[src/rtl/twiddle_pkg.sv]
// twiddle_pkg: float32 constants (FP_ONE, FP_ZERO, SIGN_BIT), quadrant type and qcos(), which builds one quarter-wave cosine table entry rounded to nearest even
package twiddle_pkg;
  localparam logic [31:0] FP_ONE = 32'h3F80_0000;
  localparam logic [31:0] FP_ZERO = 32'h0000_0000;
  localparam logic [31:0] SIGN_BIT = 32'h8000_0000;
  typedef enum logic {Q_FIRST, Q_SECOND} quadrant_t;
  function automatic logic [31:0] qcos(input int log2n, input int m);
    logic [63:0] d;
    logic [31:0] f;
    d = $realtobits($cos(2.0 * 3.141592653589793 * m / (1 << log2n)));
    f = {1'b0, 8'(d[62:52] - 11'd896), d[51:29]} + 32'(d[28] & (|d[27:0] | d[29]));
    qcos = (m == 0) ? FP_ONE : (d[63] || m >= (1 << (log2n - 2))) ? FP_ZERO : f;
  endfunction
endpackage

[src/rtl/twiddle_quarter_rom.sv]
// twiddle_quarter_rom: N/4+1 entry cosine ROM; ports clk, rst, en (read enable), addr_a/addr_b in, data_a/data_b registered out
module twiddle_quarter_rom
  import twiddle_pkg::*;
#(
  parameter int LOG2N = 5
) (
  input  logic             clk,
  input  logic             rst,
  input  logic             en,
  input  logic [LOG2N-2:0] addr_a,
  input  logic [LOG2N-2:0] addr_b,
  output logic [31:0]      data_a,
  output logic [31:0]      data_b
);
  localparam int Q = 1 << (LOG2N - 2);
  logic [31:0] tab [0:Q];
  for (genvar i = 0; i <= Q; i++) begin : g_tab
    localparam logic [31:0] V = qcos(LOG2N, i);
    assign tab[i] = V;
  end
  always_ff @(posedge clk) begin
    if (rst) begin
      data_a <= FP_ZERO;
      data_b <= FP_ZERO;
    end else if (en) begin
      data_a <= tab[addr_a];
      data_b <= tab[addr_b];
    end
  end
endmodule

[src/rtl/twiddle_seq_gen.sv]
// twiddle_seq_gen: radix-2 FFT twiddle streamer; in start/stage/inverse/out_ready, out busy/out_valid/w_re/w_im/w_idx/out_last; TWIDDLE_INVERSE_EN enables conjugation
module twiddle_seq_gen
  import twiddle_pkg::*;
#(
  parameter int LOG2N = 5,
  parameter int DW    = 32
) (
  input  logic             clk,
  input  logic             rst,
  input  logic             start,
  input  logic [3:0]       stage,
  input  logic             inverse,
  output logic             busy,
  output logic             out_valid,
  input  logic             out_ready,
  output logic [DW-1:0]    w_re,
  output logic [DW-1:0]    w_im,
  output logic [LOG2N-2:0] w_idx,
  output logic             out_last
);
  localparam int KW = LOG2N - 1;
  localparam logic [KW-1:0] Q = KW'(1 << (LOG2N - 2));
  logic en, run, p1_valid, p1_last, p2_neg_re, neg_im;
  quadrant_t p1_quad;
  logic [KW-1:0] b, k, m, p1_k, addr_a, addr_b;
  logic [3:0] s_r;
  logic [31:0] rom_a, rom_b;
  assign en = !out_valid || out_ready;
  assign k = (b & KW'((1 << s_r) - 1)) << (4'(KW) - s_r);
  assign m = p1_k - Q;
  assign addr_a = (p1_quad == Q_FIRST) ? p1_k : Q - m;
  assign addr_b = (p1_quad == Q_FIRST) ? Q - p1_k : m;
  always_ff @(posedge clk) begin
    if (rst) begin
      busy <= 1'b0;
      run <= 1'b0;
      b <= '0;
      s_r <= '0;
      p1_valid <= 1'b0;
      p1_k <= '0;
      p1_quad <= Q_FIRST;
      p1_last <= 1'b0;
      out_valid <= 1'b0;
      w_idx <= '0;
      out_last <= 1'b0;
      p2_neg_re <= 1'b0;
    end else begin
      if (start && !busy) begin
        busy <= 1'b1;
        run <= 1'b1;
        b <= '0;
        s_r <= (stage >= 4'(LOG2N)) ? 4'(KW) : stage;
      end else if (out_valid && out_ready && out_last) begin
        busy <= 1'b0;
      end
      if (en) begin
        p1_valid <= run;
        if (run) begin
          p1_k <= k;
          p1_quad <= (k > Q) ? Q_SECOND : Q_FIRST;
          p1_last <= &b;
          b <= b + 1'b1;
          run <= !(&b);
        end
        out_valid <= p1_valid;
        w_idx <= p1_k;
        out_last <= p1_valid && p1_last;
        p2_neg_re <= p1_quad == Q_SECOND;
      end
    end
  end
`ifdef TWIDDLE_INVERSE_EN
  logic p1_inv, p2_inv;
  always_ff @(posedge clk) begin
    if (rst) begin
      p1_inv <= 1'b0;
      p2_inv <= 1'b0;
    end else begin
      if (start && !busy) p1_inv <= inverse;
      if (en) p2_inv <= p1_inv;
    end
  end
  assign neg_im = !p2_inv;
`else
  logic unused_inverse;
  assign unused_inverse = inverse;
  assign neg_im = 1'b1;
`endif
  twiddle_quarter_rom #(.LOG2N(LOG2N)) u_rom (
    .clk,
    .rst,
    .en,
    .addr_a,
    .addr_b,
    .data_a(rom_a),
    .data_b(rom_b)
  );
  assign w_re = ~|(rom_a & ~SIGN_BIT) ? FP_ZERO : rom_a ^ (p2_neg_re ? SIGN_BIT : FP_ZERO);
  assign w_im = ~|(rom_b & ~SIGN_BIT) ? FP_ZERO : rom_b ^ (neg_im ? SIGN_BIT : FP_ZERO);
endmodule

[config.mk]
export PLATFORM = ihp-sg13g2
export DESIGN_NAME = twiddle_seq_gen
export DESIGN_NICKNAME = d
export VERILOG_FILES = /design/src/rtl/twiddle_pkg.sv /design/src/rtl/twiddle_quarter_rom.sv /design/src/rtl/twiddle_seq_gen.sv
export SDC_FILE = /design/constraint.sdc
export NUM_CORES = 1
export LEC_CHECK = 0
export BUFFER_PORTS_ARGS = -buffer_cell sg13g2_buf_4
export CAP_MARGIN = 10
export CORE_UTILIZATION = 50
export CTS_CLUSTER_DIAMETER = 50
export CTS_CLUSTER_SIZE = 5
export DETAILED_ROUTE_END_ITERATION = 12
export PLACE_DENSITY_LB_ADDON = 0.3
export RECOVER_POWER = 50
export SYNTH_ARGS = -nofsm -noshare
export SYNTH_HDL_FRONTEND = slang
export SYNTH_SLANG_ARGS = --single-unit
export TNS_END_PERCENT = 20
[constraint.sdc]
create_clock -name clk -period 1.4 [get_ports clk]
set_clock_uncertainty 0.05 [all_clocks]
set_input_delay 0.07 -clock clk [delete_from_list [all_inputs] [get_ports clk]]
set_output_delay 0.07 -clock clk [all_outputs]
set_load 0.02 [all_outputs]
# Word-level counts from Yosys, hierarchy flattened
# Memory sizes are Yosys's and may differ from the RTL's. A register that Yosys moved wholly into a read port is not among the register bits.
# Index checks and enable logic that the tools add are counted.
[totals]
in_bits = 9
mem_count = 2
word_cells = 57
regBits = 24
rom_bits = 1024
[op_classes]
n_addsub = 6
n_lt_le_gt_ge = 2
bitwise_logic = 5
mux = 15
shift = 2
n_reduce_logical = 13
[mem_list]
columns = ["memory", "depth", "word_bits", "rd", "rd_ports_with_merged_regs", "wr", "line_no", "source"]
rows = [
  ["(no name shown)", 16, 32, 1, 1, 0, "twiddle_quarter_rom.sv:26", "data_a <= tab[addr_a];"],
  ["(no name shown)", 16, 32, 1, 1, 0, "twiddle_quarter_rom.sv:27", "data_b <= tab[addr_b];"],
]
[op_table]
columns = ["operator", "n"]
rows = [
  ["32-bit two-way mux", 3],
  ["31-bit OR reduction", 2],
  ["32-bit XOR", 1],
  ["4-bit two-way mux", 6],
  ["4-bit inverter with 5-bit output", 2],
  ["4-bit subtractor (first input constant)", 2],
  ["1-bit two-way mux", 6],
  ["4-bit by 1-bit adder with 4-bit output (second input constant)", 1],
  ["4-bit bitwise AND", 1],
  ["4-bit by 3-bit >= comparator with 1-bit output (second input constant)", 1],
  ["4-bit greater-than comparator (second input constant)", 1],
  ["1-bit logical AND", 4],
  ["4-bit AND reduction", 1],
  ["1-bit by 4-bit left shift with 4-bit output (first input constant)", 1],
  ["4-bit by 4-bit left shift with 4-bit output", 1],
  ["3-bit by 4-bit subtractor with 4-bit output (first input constant)", 1],
  ["4-bit by 2-bit subtractor with 4-bit output (second input constant)", 1],
  ["4-bit subtractor (second input constant)", 1],
  ["1-bit zero test", 3],
  ["2-bit AND reduction", 1],
  ["2-bit nonzero test", 1],
  ["1-bit logical OR", 1],
  ["1-bit inverter", 1],
]

# Longest topological paths before layout
# Gate-level depths: netlist of run 1.
[logic_depth]
depth_word = 6
depth_mapped = 7
mapped_depth_nobuf = 4

# Hierarchy
# From an unflattened synthesis of run 1, not the netlist that was laid out.
[hier_totals]
hier_cells = 430
hier_area_um2 = 6881.7
[modules_own_cells]
columns = ["mod", "cells_per_inst", "instances", "seq_area_each_um2", "area_per_inst_um2"]
rows = [
  ["twiddle_quarter_rom", 267, 1, 2253.5, 4397.9],
  ["twiddle_seq_gen", 163, 1, 1126.7, 2483.8],
]

# Worst setup path after synthesis of run 1
# No wires, ideal clock.
[synth_timing]
path_kind = "flip-flop to flip-flop"
from = "reg p1_k[2]"
to = "reg u_rom.data_b[11]"
t_arrival_ns = 0.954
setup_ns = 0.122
period_less_slack_ns = 1.126
t_required_ns = 1.228
path_stages_with_launch = 8
slack_ns = 0.274
cell_sequence = "dfrbpq_1 -> buf_16 -> or3_1 -> a221oi_1 -> nand2b_1 -> buf_8 -> buf_8 -> o21ai_1"
[synth_between]
elab_chain_cells = 3
word_cells_on_any_way = 4
[synth_rtl]
columns = ["item", "line_no", "source"]
rows = [
  ["start: declaration", "twiddle_seq_gen.sv:25", "logic [KW-1:0] b, k, m, p1_k, addr_a, addr_b;"],
  ["start signal: assignment", "twiddle_seq_gen.sv:59", "p1_k <= k;"],
  ["4-bit subtractor, on equally long branches", "twiddle_seq_gen.sv:32, twiddle_seq_gen.sv:30", ""],
  ["4-bit two-way mux (*)", "twiddle_seq_gen.sv:32", "assign addr_b = (p1_quad == Q_FIRST) ? Q - p1_k : m;"],
  ["4-bit inverter with 5-bit output (implied by the code) (*)", "twiddle_quarter_rom.sv:27", ""],
  ["end: declaration", "twiddle_quarter_rom.sv:13", "output logic [31:0] data_b"],
]
# Mark *: on every way between the ends. The rest lies on a longest branch, timed or not.
# A chain may end at the register's enable or synchronous reset.

# Final worst setup path of run 1
[layout_timing]
from = "reg p1_k[1]"
to = "reg u_rom.data_a[16]"
[layout_between]
elab_chain_cells = 4
[layout_rtl]
columns = ["item", "line_no", "source"]
rows = [
  ["4-bit subtractor", "twiddle_seq_gen.sv:30", "assign m = p1_k - Q;"],
  ["4-bit subtractor", "twiddle_seq_gen.sv:31", "assign addr_a = (p1_quad == Q_FIRST) ? p1_k : Q - m;"],
  ["4-bit two-way mux (*)", "twiddle_seq_gen.sv:31", ""],
  ["4-bit inverter with 5-bit output (implied by the code) (*)", "twiddle_quarter_rom.sv:26", ""],
  ["end: declaration", "twiddle_quarter_rom.sv:12", "output logic [31:0] data_a,"],
]
# Marks and branches as above.

==> metrics.md, run 1 <==
| Metric | Value |
|---|---|
| Outcome | complete, but fails checks |
| Violated checks | max-fanout violations |
| Number of DRC violations after detailed routing | 0 |
| Fill cell total of the finished layout | 739 |
| Crit path launch | p1_k[1] |
| Wire length per cell after detailed routing | 23.3 microns |
| Post-route setup TNS | 0 ns |
| Number of max-fanout violations in the final report | 1 |
| Transition time of the tightest slew-check pin | 0.301 ns |
| Fraction of the yosys area taken by sequential cells | 0.464 |
| Number of top-level pins | 80 |
| Placer's final routability congestion estimate | 0.505 |
| Max_cap viols | 0 |
| Overall die area | 0.0237 sq mm |
| Wire length of the first global-routing pass | 24100 microns |
| Final Routed Wirelength | 15400 microns |
| Overall overflow remaining after global route | 0 |
| TritonCTS clock tree | built |
| Biggest fanout along the worst timing path | 8 |
| Number of antenna violations at the first check in global routing | 0 |
| Final HPWL from detailed placement | 12200 microns |
| Layout Cells excl Fill | 659 |
| Site row count | 31 |
| Worst-case register-to-register setup slack | 0.09 ns |
| Count of nets left with antenna violations after detail routing | 0 |
| # diodes | 0 |
| Period minus WS final | 1.31 ns |
| Post-synthesis xor/xnor area fraction | 0.0103 |
| Drt first-iter violations | 243 |
| Number of global-route vias before repair | 3697 |
| CTS Sinks | 67 |
| Number of vias in the routed layout | 3765 |
| Count of endpoints failing hold in the final timing report | 0 |
| Worst slew slack as a fraction of its limit | 0.880 |
| Startpoint of the worst-slack reg-to-reg timing path | p1_k[1] |
| VDD IR max | 7.25 mV |
| Total number of H-tree levels | 4 |
| Period Utilization, post-route | 0.936 |
| Initial cell density of the core | 0.509 |
| Sequential cell area | 0.00328 sq mm |
| Simple-gate portion of the synthesized area | 0.250 |
| Total setup violations reported at the end of the flow | 0 |
| PD cells | 548 mW/mm^2 |
| Clock tree root driver cell | sg13g2_buf_4 |
| Signal arrival time at the worst endpoint | 1.47 ns |
| Main combinational cell family by area after synthesis | simple AND/OR/NAND/NOR gates |
| Warnings from Yosys | 1 |
| Number of input and output port buffers inserted | 76 |
| Compound-gate portion of the synthesized area | 0.164 |
| Overall die width | 154 microns |
| Synth unique cells | 33 |
| Pin count of the biggest net entering global routing | 17 |
| Fraction of synthesized area in multiplexers | 0.0257 |
| Vert. Die Dim | 154 microns |
| Classification of the worst setup path | flop to flop |
| Synthesized cell area | 0.00707 sq mm |
| Post-Synthesis Cells | 473 |
| Area used by multi-input combinational logic | 0.00321 sq mm |
| Ratio of cells with drive above 1 in the final layout | 0.0713 |
| Global-route total usage across every layer | 0.0893 |
| Synth Area per Inst | 15.0 sq um |
| CTS Buffer Depth | 2 |
| Placed inst area | 0.00859 sq mm |
| Worst hold start | out_ready |
| Clock insertion delay at the later pin of the skew report | 0.33 ns |
| Achievable frequency | 0.763 GHz |
| Signed area change from the synthesized netlist to the final layout | 24.3% |
| Clock transition at the registers of the reported paths | 0.03 ns |
| Critical path endpoint category | flop |
| Vias per std cell | 5.71 |
| Leakage power | 363 nW |
| Detailed-router iteration count before antenna repair | 4 |
| Post-Place Cells | 620 |
| Critical path required time | 1.56 ns |
| Number of well-tap cells placed | 0 |
| Class of the tightest hold or removal check | input pin to flop |
| Num CTS Buffers | 17 |
| Post-layout net count | 657 |
| Flops & latches, synth | 67 |
| Placeable Area | 0.0139 sq mm |
| RSZ-0062 raised after global routing | no |
| Final cell area excluding filler cells | 0.00879 sq mm |
| Kind of start point of the critical path | flop |
| Number of pins with negative max-slew slack in the final report | 0 |
[power by group]
group / total [mW] / switching, mW / internal (mW)
Combinational: 0.598 / 0.355 / 0.243
Sequential: 2.77 / 0.0576 / 2.71
Clock: 1.46 / 0.566 / 0.889
Total: 4.82 / 0.979 / 3.84
[critical path, cell delays in order, from the launching register on]
cell             delay [ns]
sg13g2_dfrbpq_1        0.28
sg13g2_buf_2           0.16
sg13g2_buf_1           0.14
sg13g2_buf_1           0.15
sg13g2_nor2b_1         0.07
sg13g2_a21o_1          0.14
sg13g2_xnor2_1         0.11
sg13g2_o21ai_1         0.09
[cells in the final DEF (no fill, tap or decap), types with 3 or more instances in the layout]
master                netlist  layout
sg13g2_a221oi_1             3       3
sg13g2_nand2b_1            15      15
sg13g2_a22oi_1             15      15
sg13g2_and2_1               9       9
sg13g2_buf_4                3      16
sg13g2_buf_2               10       7
sg13g2_tiehi                1      67
sg13g2_dlygate4sd3_1        0       9
sg13g2_mux2_1              10      10
sg13g2_a21oi_1             37      37
sg13g2_buf_8                3      17
sg13g2_nor3_1              14      14
sg13g2_o21ai_1             57      57
sg13g2_dfrbpq_1            67      66
sg13g2_a21o_1               8       8
sg13g2_or2_1                8       8
sg13g2_nand2_1             67      67
sg13g2_nor2_1              25      25
sg13g2_and3_1               3       3
sg13g2_xnor2_1              4       4
sg13g2_nand3_1             12      12
sg13g2_nor4_1              12       9
sg13g2_nor2b_1             17      17
sg13g2_nor4_2               0       3
sg13g2_or3_1                5       5
sg13g2_inv_1               10      23
sg13g2_nand3b_1             8       8
sg13g2_buf_1               40     114
[cell families after synthesis]
logic type / count (synthesis)
compound gates: 120
mux: 10
flops: 67
xor+xnor: 5
other cells: 2
simple gates: 202
buf+inv: 67
[state kept, by name (all words and copies together) (netlist names)]
| name | count |
|---|---|
| b | 4 |
| u_rom.data_a | 21 |
| busy | 1 |
| u_rom.data_b | 23 |
| out_valid | 1 |
| p1_last | 1 |
| out_last | 1 |
| w_idx | 4 |
| p1_k | 4 |
| p1_quad | 1 |
| run | 1 |
| s_r | 3 |
| p1_valid | 1 |
| p2_neg_re | 1 |
[final cells by class]
class                   instances  share of cell area
flip-flops and latches         67               0.373
multi-input cells             337               0.365
repair buffers                146               0.145
tie cells                      69              0.0569
clock buffers                  17              0.0446
clock inverters                13             0.00805
inverters                      10             0.00619
[synthesized netlist by cell type (all sizes together)]
| cell type | count | area share |
|---|---|---|
| nand2 | 68 | 0.070 |
| dfrbpq | 67 | 0.46 |
| buf | 57 | 0.076 |
| o21ai | 57 | 0.073 |
| a21oi | 37 | 0.047 |
| nor2 | 27 | 0.029 |
| nor2b | 17 | 0.022 |
| a22oi | 15 | 0.023 |
| nand2b | 15 | 0.019 |
| nor3 | 14 | 0.018 |
| nand3 | 12 | 0.015 |
| nor4 | 12 | 0.018 |
| inv | 10 | 0.0077 |
| mux2 | 10 | 0.026 |
| and2 | 9 | 0.012 |
| a21o | 8 | 0.014 |
| nand3b | 8 | 0.014 |
| or2 | 8 | 0.010 |
| or3 | 5 | 0.0090 |
| xnor2 | 4 | 0.0082 |
| a221oi | 3 | 0.0062 |
| and3 | 3 | 0.0054 |
| and4 | 2 | 0.0041 |
| nand4 | 2 | 0.0031 |
| tiehi | 1 | 0.0010 |
| tielo | 1 | 0.0010 |
| xor2 | 1 | 0.0021 |
[path summary, 6_finish.rpt]
| check | to | cells past startpoint |
|---|---|---|
| setup / recovery | u_rom.data_a[16] | 7 |
| setup reg to reg | u_rom.data_a[16] | 7 |
| hold / removal | b[3] | 5 |
| hold reg to reg | u_rom.data_b[11] | 2 |
[repair_timing]
action                                  4_1_cts  5_1_grt
resized for setup                             0        5
endpoints found under the setup margin        0        2
hold endpoints to repair                     14        0
setup buffers                                 0        0
hold buffers                                  9        0
[per-layer routing]
layer,vias up,GRT usage,wire (microns)
Metal1,1957,-,-
Metal2,1698,0.246,8520
Metal3,108,0.125,6300
Metal4,2,0.000773,541
Metal5,-,0,5
[stage by stage]
step | utilization | hold WS, ns | worst slack [ns] | power, mW
2_1_floorplan | - | 0.134 | 0.274 | 3.18
4_1_cts | 0.662 | 0.0198 | 0.0238 | 4.90
3_3_place_gp | 0.618 | 0.203 | 0.157 | 3.41
6_report | 0.633 | 0.0333 | 0.0897 | 4.82
3_5_place_dp | 0.618 | 0.203 | 0.0959 | 3.42
5_1_grt | 0.633 | 0.0383 | 0.00277 | 5.00
Note: power is estimated with default switching activity, not from simulation.
==> run 2, diff against run 1 <==
--- a/config.mk
+++ b/config.mk
@@ -11,9 +11,11 @@
 export CTS_CLUSTER_DIAMETER = 50
 export CTS_CLUSTER_SIZE = 5
 export DETAILED_ROUTE_END_ITERATION = 12
+export HOLD_SLACK_MARGIN = 0.03
 export PLACE_DENSITY_LB_ADDON = 0.3
 export RECOVER_POWER = 50
 export SYNTH_ARGS = -nofsm -noshare
 export SYNTH_HDL_FRONTEND = slang
+export SYNTH_HIERARCHICAL = 1
 export SYNTH_SLANG_ARGS = --single-unit
 export TNS_END_PERCENT = 20
==> run 2 against run 1 <==
Compared with the run above:
- core utilization is 1.8 points higher
- first-iteration DRC count is 19% lower
- worst setup slack lost 0.0071 ns
- critical endpoint is now w_re[31]
- total power increased by 2.0%
- combinational power is 1% higher
- the flow still finishes with violations (max-fanout violations)
- fmax decreased by 0.54%
- count of clock-buffer cells in the layout is the same
- non-clock buffer count shrank 13
- critical path depth shrank 2
- synthesized area down 2.7%
==> metrics.md, run 2 <==
| Metric | Value |
|---|---|
| Biggest cell delay along the critical path | 0.22 ns (-0.06 ns) |
| Final Routed Wirelength | 13300 microns (-14%) |
| Count of endpoints failing hold in the final timing report | 0 (unchanged) |
| Most numerous cell types in the synthesized netlist | sg13g2_dfrbpq_1, sg13g2_nand2_1, sg13g2_a21oi_1, sg13g2_o21ai_1, sg13g2_nand3_1 |
| Detailed-router iteration count before antenna repair | 4 (unchanged) |
| Overall die area | 0.0232 sq mm (-2.1%) |
| Critical path destination | w_re[31] |
| Clock tree root driver cell | sg13g2_buf_4 |
| Commonest cells after routing, fill and taps aside | sg13g2_buf_1, sg13g2_tiehi, sg13g2_dfrbpq_1 |
| Kind of start point of the critical path | flop |
| Leakage power | 329 nW (-9.4%) |
| Number of top-level pins | 80 (unchanged) |
| Wire length of the first global-routing pass | 21800 microns (-9.7%) |
| Clock transition at the registers of the reported paths | 0.03 ns (about the same) |
| Most common cell after layout, fill and taps aside | sg13g2_buf_1 |
| Count of cell instances traversed by the critical path | 5 (-2) |
| # diodes | 0 (unchanged) |
| Wire length on Metal4 | 383 microns (-29%) |
| Number of well-tap cells placed | 0 (unchanged) |
| Metal2 Wirelength | 7660 microns (-10%) |
| Cell breakdown of the critical path | nor4_1, nand4_1, o21ai_1, inv_1, buf_4 |
| Final cell utilization of the core | 0.651 (+0.0180) |
| Critical path required time | 1.28 ns (-0.28 ns) |
| Number of cells traversed by the worst register-to-register path | 7 (unchanged) |
| Overall power of the completed layout | 4.91 mW (+2.0%) |
| Worst slew slack as a fraction of its limit | 0.899 (+0.0185) |
| Achievable frequency | 0.759 GHz (-0.54%) |
| CTS Buffer Depth | 2 (unchanged) |
| Number of global-route vias before repair | 3454 (-6.6%) |
| Wire length per cell after detailed routing | 21.5 microns (-7.7%) |
| Violated checks | max-fanout violations |
| Total setup violations reported at the end of the flow | 0 (unchanged) |
| Ratio of cells with drive above 1 in the final layout | 0.110 (+0.0389) |
| Registers with the most flip-flops | u_rom/data_a x23, u_rom/data_b x23 |
| Vias per std cell | 5.48 (-4.0%) |
| Placer's final routability congestion estimate | 0.504 (-0.24%) |
| Cells taking the most area after synthesis | sg13g2_dfrbpq_1, sg13g2_a21oi_1, sg13g2_nand2_1, sg13g2_o21ai_1, sg13g2_buf_8 |
| Synthesized cell area | 0.00688 sq mm (-2.7%) |
| Site row count | 30 (-3.2%) |
| Worst-case setup margin in the final layout | 0.0826 ns (-0.00709 ns) |
| PD cells | 571 mW/mm^2 (+4.1%) |
| Cell type contributing the most total cell area after synthesis | sg13g2_dfrbpq_1 |
| Outcome | complete, but fails checks |
| Critical path endpoint category | primary output |
| Most common cell in the synthesized netlist | sg13g2_dfrbpq_1 |
| Total length of routed Metal3 wires | 5230 microns (-17%) |
| Number of vias in the routed layout | 3384 (-10%) |
| Slowest stage cell on the critical path | sg13g2_dfrbpq_1 |
| RSZ-0062 raised after global routing | yes |
| Class of the tightest hold or removal check | input pin to flop |
| Vert. Die Dim | 152 microns (-1.0%) |
| Setup slack after placement | 0.0935 ns (-0.00241 ns) |
| Period minus WS final | 1.32 ns (+0.00709 ns) |
| Number of antenna violations at the first check in global routing | 0 (unchanged) |
| Number of pins with negative max-slew slack in the final report | 0 (unchanged) |
| Crit path launch | u_rom/data_a[19] |
| Critical path buffer and inverter count | 2 (-1) |
| Number of input and output port buffers inserted | 76 (unchanged) |
| Fraction of post-synthesis cell area in the top cell type by area | 0.491 (+0.0271) |
| Pin count of the biggest net entering global routing | 17 (unchanged) |
| TritonCTS clock tree | built |
| Startpoint of the worst-slack reg-to-reg timing path | p1_k[1] |
| Count of nets left with antenna violations after detail routing | 0 (unchanged) |
| Layout Cells excl Fill | 617 (-6.4%) |
| Total number of H-tree levels | 4 (unchanged) |
| Clock insertion delay at the later pin of the skew report | 0.33 ns (about the same) |
| Overall overflow remaining after global route | 0 (unchanged) |
| Period Utilization, post-route | 0.941 (+0.00507) |
| Initial cell density of the core | 0.520 (+0.0112) |
| Transition time of the tightest slew-check pin | 0.254 ns (-0.0464 ns) |
| Post-Synthesis Cells | 430 (-9.1%) |
| Number of max-fanout violations in the final report | 1 (unchanged) |
| Worst-case register-to-register setup slack | 0.10 ns (about the same) |
| Warnings from Yosys | 4 (+3) |
| Number of DRC violations after detailed routing | 0 (unchanged) |
| Final HPWL from detailed placement | 10600 microns (-13%) |
| Synth Area per Inst | 16.0 sq um (+7.0%) |
| Fraction of the yosys area taken by sequential cells | 0.491 (+0.0271) |
| Signed area change from the synthesized netlist to the final layout | 25.1% |
| Worst reg2reg path endpoint | u_rom/data_b[21] |
| Post-layout net count | 617 (-6.1%) |
| Biggest fanout along the worst timing path | 5 (-3) |
| CTS Sinks | 69 (+3.0%) |
| CP top delay family | simple AND/OR/NAND/NOR gates |
| Overall die width | 152 microns (-1.0%) |
| Flops & latches, synth | 69 (+3.0%) |
| Global-route total usage across every layer | 0.0811 (-0.00824) |
| VDD IR max | 14.4 mV (+99%) |
| Num CTS Buffers | 17 (unchanged) |
| Classification of the worst setup path | flop to primary output |
| Most frequently used flop master after synthesis | sg13g2_dfrbpq_1 |
| Post-route setup TNS | 0 ns (unchanged) |
| Post-Place Cells | 580 (-6.5%) |
| Synth unique cells | 36 (+9.1%) |
| Placeable Area | 0.0132 sq mm (-4.8%) |
| Drt first-iter violations | 198 (-19%) |
| Signal arrival time at the worst endpoint | 1.20 ns (-0.27 ns) |
| Max_cap viols | 0 (unchanged) |
-- run 2: changes by cell type in the layout (fill, tap and decap cells not counted), moves of 8 or more --
cell	before	now
sg13g2_nor2_1	25	14
sg13g2_nand2_1	67	58
sg13g2_buf_1	114	87
sg13g2_nand3_1	12	25
sg13g2_nand2b_1	15	7
sg13g2_xnor2_1	4	13
sg13g2_buf_4	16	30
sg13g2_o21ai_1	57	39
sg13g2_a21oi_1	37	48
-- run 2: cell type report --
cell class | count | area [sq um]
Fill cell | 703 | 4620
Sequential cell | 69 | 3380
Multi-Input combinational cell | 299 | 2870
Timing Repair Buffer | 133 | 1290
Tie cell | 73 | 530
Clock buffer | 17 | 392
Inverter | 15 | 87.1
Clock inverter | 11 | 59.9
-- run 2: power breakdown --
| group | switching, mW | internal [mW] |
|---|---|---|
| combinational | 0.355 | 0.249 |
| sequential | 0.0598 | 2.80 |
| clock | 0.567 | 0.884 |
| total | 0.983 | 3.93 |
-- run 2: repair_timing --
| item | 4_1_cts | 5_1_grt |
|---|---|---|
| setup endpoints to repair | 0 | 8 |
| resized for setup | 0 | 7 |
| endpoints found under the hold margin | 25 | 0 |
| setup buffers | 0 | 0 |
| hold buffers | 9 | 0 |
-- run 2: routing by layer --
| metal | track usage | vias to the layer above | share of wire |
|---|---|---|---|
| Metal4 | 0 | 2 | 0.029 |
| Metal1 | - | 1808 | - |
| Metal5 | 0 | - | 0.00090 |
| Metal3 | 0.115 | 83 | 0.39 |
| Metal2 | 0.223 | 1491 | 0.58 |
-- run 2: logic make-up (layout without fill, tap and decap cells) --
family	after synthesis	count (layout)	share of synthesized area
muxes	4	4	0.0108
buffers and inverters	59	176	0.0889
and+or+nand+nor	176	176	0.228
DFF	69	69	0.491
xor gates and xnor gates	20	20	0.0422
other	3	73	0.00316
AOI/OAI and AO/OA	99	99	0.135
-- run 2: how the worst min path moves through the flow --
stage             start        end  cells past startpoint
2_1_floorplan  stage[0]     s_r[0]                      2
6_report            rst  p2_neg_re                      3
5_1_grt             rst    p1_k[0]                      3
4_1_cts             rst  p2_neg_re                      3
3_5_place_dp        rst    p1_k[0]                      2
3_3_place_gp        rst    p1_k[0]                      2
-- run 2: tightest hold or removal path: stages --
cell and delay, ns:
sg13g2_dlygate4sd3_1 0.35, sg13g2_buf_4 0.12, sg13g2_a21oi_1 0.04
-- run 2: per-stage QoR --
step | hold slack, ns | area (sq um)
after floorplan | 0.134 | 7390
after global placement | 0.192 | 8350
after detailed placement | 0.195 | 8350
after CTS | 0.212 | 8950
after global routing | 0.214 | 8610
final | 0.218 | 8610
==> run 3, diff against run 2 <==
==> constraint.sdc (replaced) <==
create_clock -name clk -period 1.5 [get_ports clk]
set_clock_uncertainty 0.05 [all_clocks]
set_input_delay 0.075 -clock clk [delete_from_list [all_inputs] [get_ports clk]]
set_output_delay 0.075 -clock clk [all_outputs]
set_load 0.05 [all_outputs]
==> run 3 against run 2 <==
Compared with the run above:
- worst hold slack better by 0.028 ns
- largest power group unchanged
- combinational power up 12%
- register-to-register slack improved by 0.02 ns
- critical endpoint unchanged
- global-route usage rose by 0.089 points
- worst setup slack improved by 0.031 ns
- flip-flop and latch count is the same
- critical path type unchanged
- the run still ends with max-fanout violations unresolved
==> metrics.md, run 3 (synthesis results as in run 2) <==
| Metric | Value |
|---|---|
| Outcome | complete, but fails checks |
| Violated checks | max-fanout violations |
| Period minus WS final | 1.39 ns |
| Signal arrival time at the worst endpoint | 1.26 ns (+0.06 ns) |
| Count of nets left with antenna violations after detail routing | 0 (unchanged) |
| Metal2 Wirelength | 7690 microns (+0.44%) |
| Number of cells on the worst hold path | 2 (-1) |
| Total setup violations reported at the end of the flow | 0 (unchanged) |
| Period Utilization, post-route | 0.924 |
| RSZ-0062 raised after global routing | no |
| Startpoint of the worst-slack reg-to-reg timing path | p1_k[0] |
| Num CTS Buffers | 17 (unchanged) |
| Classification of the worst setup path | flop to primary output |
| Pin count of the biggest net entering global routing | 17 (unchanged) |
| Detailed-router iteration count before antenna repair | 4 (unchanged) |
| Number of antenna violations at the first check in global routing | 0 (unchanged) |
| Initial cell density of the core | 0.520 (unchanged) |
| Cell breakdown of the critical path | buf_4, nor4_2, nand4_1, o21ai_1, inv_1, buf_4 |
| Overall overflow remaining after global route | 0 (unchanged) |
| Transition time of the tightest slew-check pin | 0.233 ns (-0.0209 ns) |
| Site row count | 30 (unchanged) |
| Most numerous cell on the critical path | sg13g2_buf_4 |
| Achievable frequency | 0.721 GHz |
| Worst reg2reg path endpoint | u_rom/data_b[13] |
| Leakage power | 333 nW (+1.3%) |
| Wire length per cell after detailed routing | 21.8 microns (+1.3%) |
| CTS Buffer Depth | 2 (unchanged) |
| Slowest stage cell on the critical path | sg13g2_dfrbpq_1 |
| Worst Hold Margin | 0.246 ns (+0.0282 ns) |
| Class of the tightest hold or removal check | flop to flop |
| Ratio of cells with drive above 1 in the final layout | 0.0835 (-0.0267) |
| Biggest fanout along the worst timing path | 8 (+3) |
| Final cell utilization of the core | 0.641 (-0.0102) |
| Worst hold start | u_rom/data_a[1] |
| Worst-case setup margin in the final layout | 0.114 ns (+0.0309 ns) |
| Count of cell instances traversed by the critical path | 6 (+1) |
| Overall die area | 0.0232 sq mm (unchanged) |
| Total length of routed Metal3 wires | 5290 microns (+1.2%) |
| Number of top-level pins | 80 (unchanged) |
| Number of DRC violations after detailed routing | 0 (unchanged) |
| Critical path buffer and inverter count | 3 (+1) |
| Post-layout net count | 611 (-0.97%) |
| Drt first-iter violations | 243 (+23%) |
| Count of endpoints failing hold in the final timing report | 0 (unchanged) |
| Placer's final routability congestion estimate | 0.505 (+0.14%) |
| Layout Cells excl Fill | 611 (-0.97%) |
| Number of cells traversed by the worst register-to-register path | 6 (-1) |
| Clock transition at the registers of the reported paths | 0.03 ns (about the same) |
| Final Routed Wirelength | 13300 microns (+0.33%) |
| Number of input and output port buffers inserted | 76 (unchanged) |
| Clock tree root driver cell | sg13g2_buf_4 |
| Vert. Die Dim | 152 microns (unchanged) |
| Max_cap viols | 0 (unchanged) |
| CTS Sinks | 69 (unchanged) |
| Wire length of the first global-routing pass | 22200 microns (+1.9%) |
| PD cells | 553 mW/mm^2 (-3.0%) |
| Number of global-route vias before repair | 3420 (-0.98%) |
| Biggest cell delay along the critical path | 0.22 ns (about the same) |
| Placeable Area | 0.0132 sq mm (unchanged) |
| Wire length on Metal4 | 343 microns (-10%) |
| Post-Place Cells | 573 (-1.2%) |
| Final HPWL from detailed placement | 10500 microns (-0.98%) |
| Number of vias in the routed layout | 3334 (-1.5%) |
| # diodes | 0 (unchanged) |
| Setup slack after placement | 0.115 ns (+0.0210 ns) |
| Registers with the most flip-flops | u_rom/data_a x23, u_rom/data_b x23 |
| Kind of start point of the critical path | flop |
| VDD IR max | 7.11 mV (-51%) |
| TritonCTS clock tree | built |
| Overall die width | 152 microns (unchanged) |
| Number of well-tap cells placed | 0 (unchanged) |
| CP top delay family | simple AND/OR/NAND/NOR gates |
| Critical path endpoint category | primary output |
| Global-route total usage across every layer | 0.0819 (+0.000891) |
| Vias per std cell | 5.46 (-0.51%) |
| Number of max-fanout violations in the final report | 1 (unchanged) |
| Post-route setup TNS | 0 ns (unchanged) |
| Signed area change from the synthesized netlist to the final layout | 23.2% |
| Commonest cells after routing, fill and taps aside | sg13g2_buf_1, sg13g2_dfrbpq_1, sg13g2_tiehi |
| End point of the worst hold path | u_rom/data_a[1] |
| Most common cell after layout, fill and taps aside | sg13g2_buf_1 |
| Worst slew slack as a fraction of its limit | 0.907 (+0.00834) |
| Critical path required time | 1.37 ns (+0.09 ns) |
| Clock insertion delay at the later pin of the skew report | 0.33 ns (about the same) |
| Worst-case register-to-register setup slack | 0.12 ns (+0.02 ns) |
| Number of pins with negative max-slew slack in the final report | 0 (unchanged) |
| Total number of H-tree levels | 4 (unchanged) |
-- run 3: changes by cell type in the layout (fill, tap and decap cells not counted), sizes merged --
cell	before	now
buf	141	135
-- run 3: power by group --
group | internal, mW | switching (mW) | total, mW
sequential | 2.61 | 0.0561 | 2.67
clock | 0.825 | 0.524 | 1.35
combinational | 0.221 | 0.456 | 0.677
total | 3.66 | 1.04 | 4.69
-- run 3: tightest hold or removal path, stage by stage, from the launching register on --
cell	delay [ns]
sg13g2_dfrbpq_1	0.18
sg13g2_nand2_1	0.04
sg13g2_o21ai_1	0.04
-- run 3: layout make-up --
type                            instances  area [sq um]
Multi-Input combinational cell        299          2870
Fill cell                             716          4750
Clock buffer                           17           392
Clock inverter                         11          59.9
Inverter                               15          88.9
Tie cell                               73           530
Timing Repair Buffer                  127          1150
Sequential cell                        69          3380
-- run 3: timing repair --
action	4_1_cts	5_1_grt
hold buffers	9	0
resized for setup	0	4
endpoints found under the setup margin	0	8
setup buffers	0	1
endpoints found under the hold margin	20	0
-- run 3: how the worst max path moves through the flow --
stage	slack [ns]	end	from
2_1_floorplan	0.24	w_im[31]	u_rom/data_b[28]
3_3_place_gp	0.18	u_rom/data_b[11]	p1_k[0]
3_5_place_dp	0.11	u_rom/data_b[4]	p1_k[1]
4_1_cts	0.02	w_re[31]	u_rom/data_a[28]
5_1_grt	0.003	w_im[31]	u_rom/data_b[28]
6_report	0.11	w_re[31]	u_rom/data_a[28]
-- run 3: through the flow --
step / instance area (sq um) / total power, mW
final: 8480 / 4.69
after global placement: 8280 / 3.39
after floorplan: 7390 / 3.21
after global routing: 8480 / 4.87
after CTS: 8880 / 4.76
after detailed placement: 8280 / 3.40
-- run 3: metal layers --
layer	vias to the layer above	global-route usage	part of all wire
Metal5	-	0	0
Metal4	0	0.000978	0.026
Metal3	62	0.115	0.40
Metal2	1480	0.226	0.58
Metal1	1792	-	-
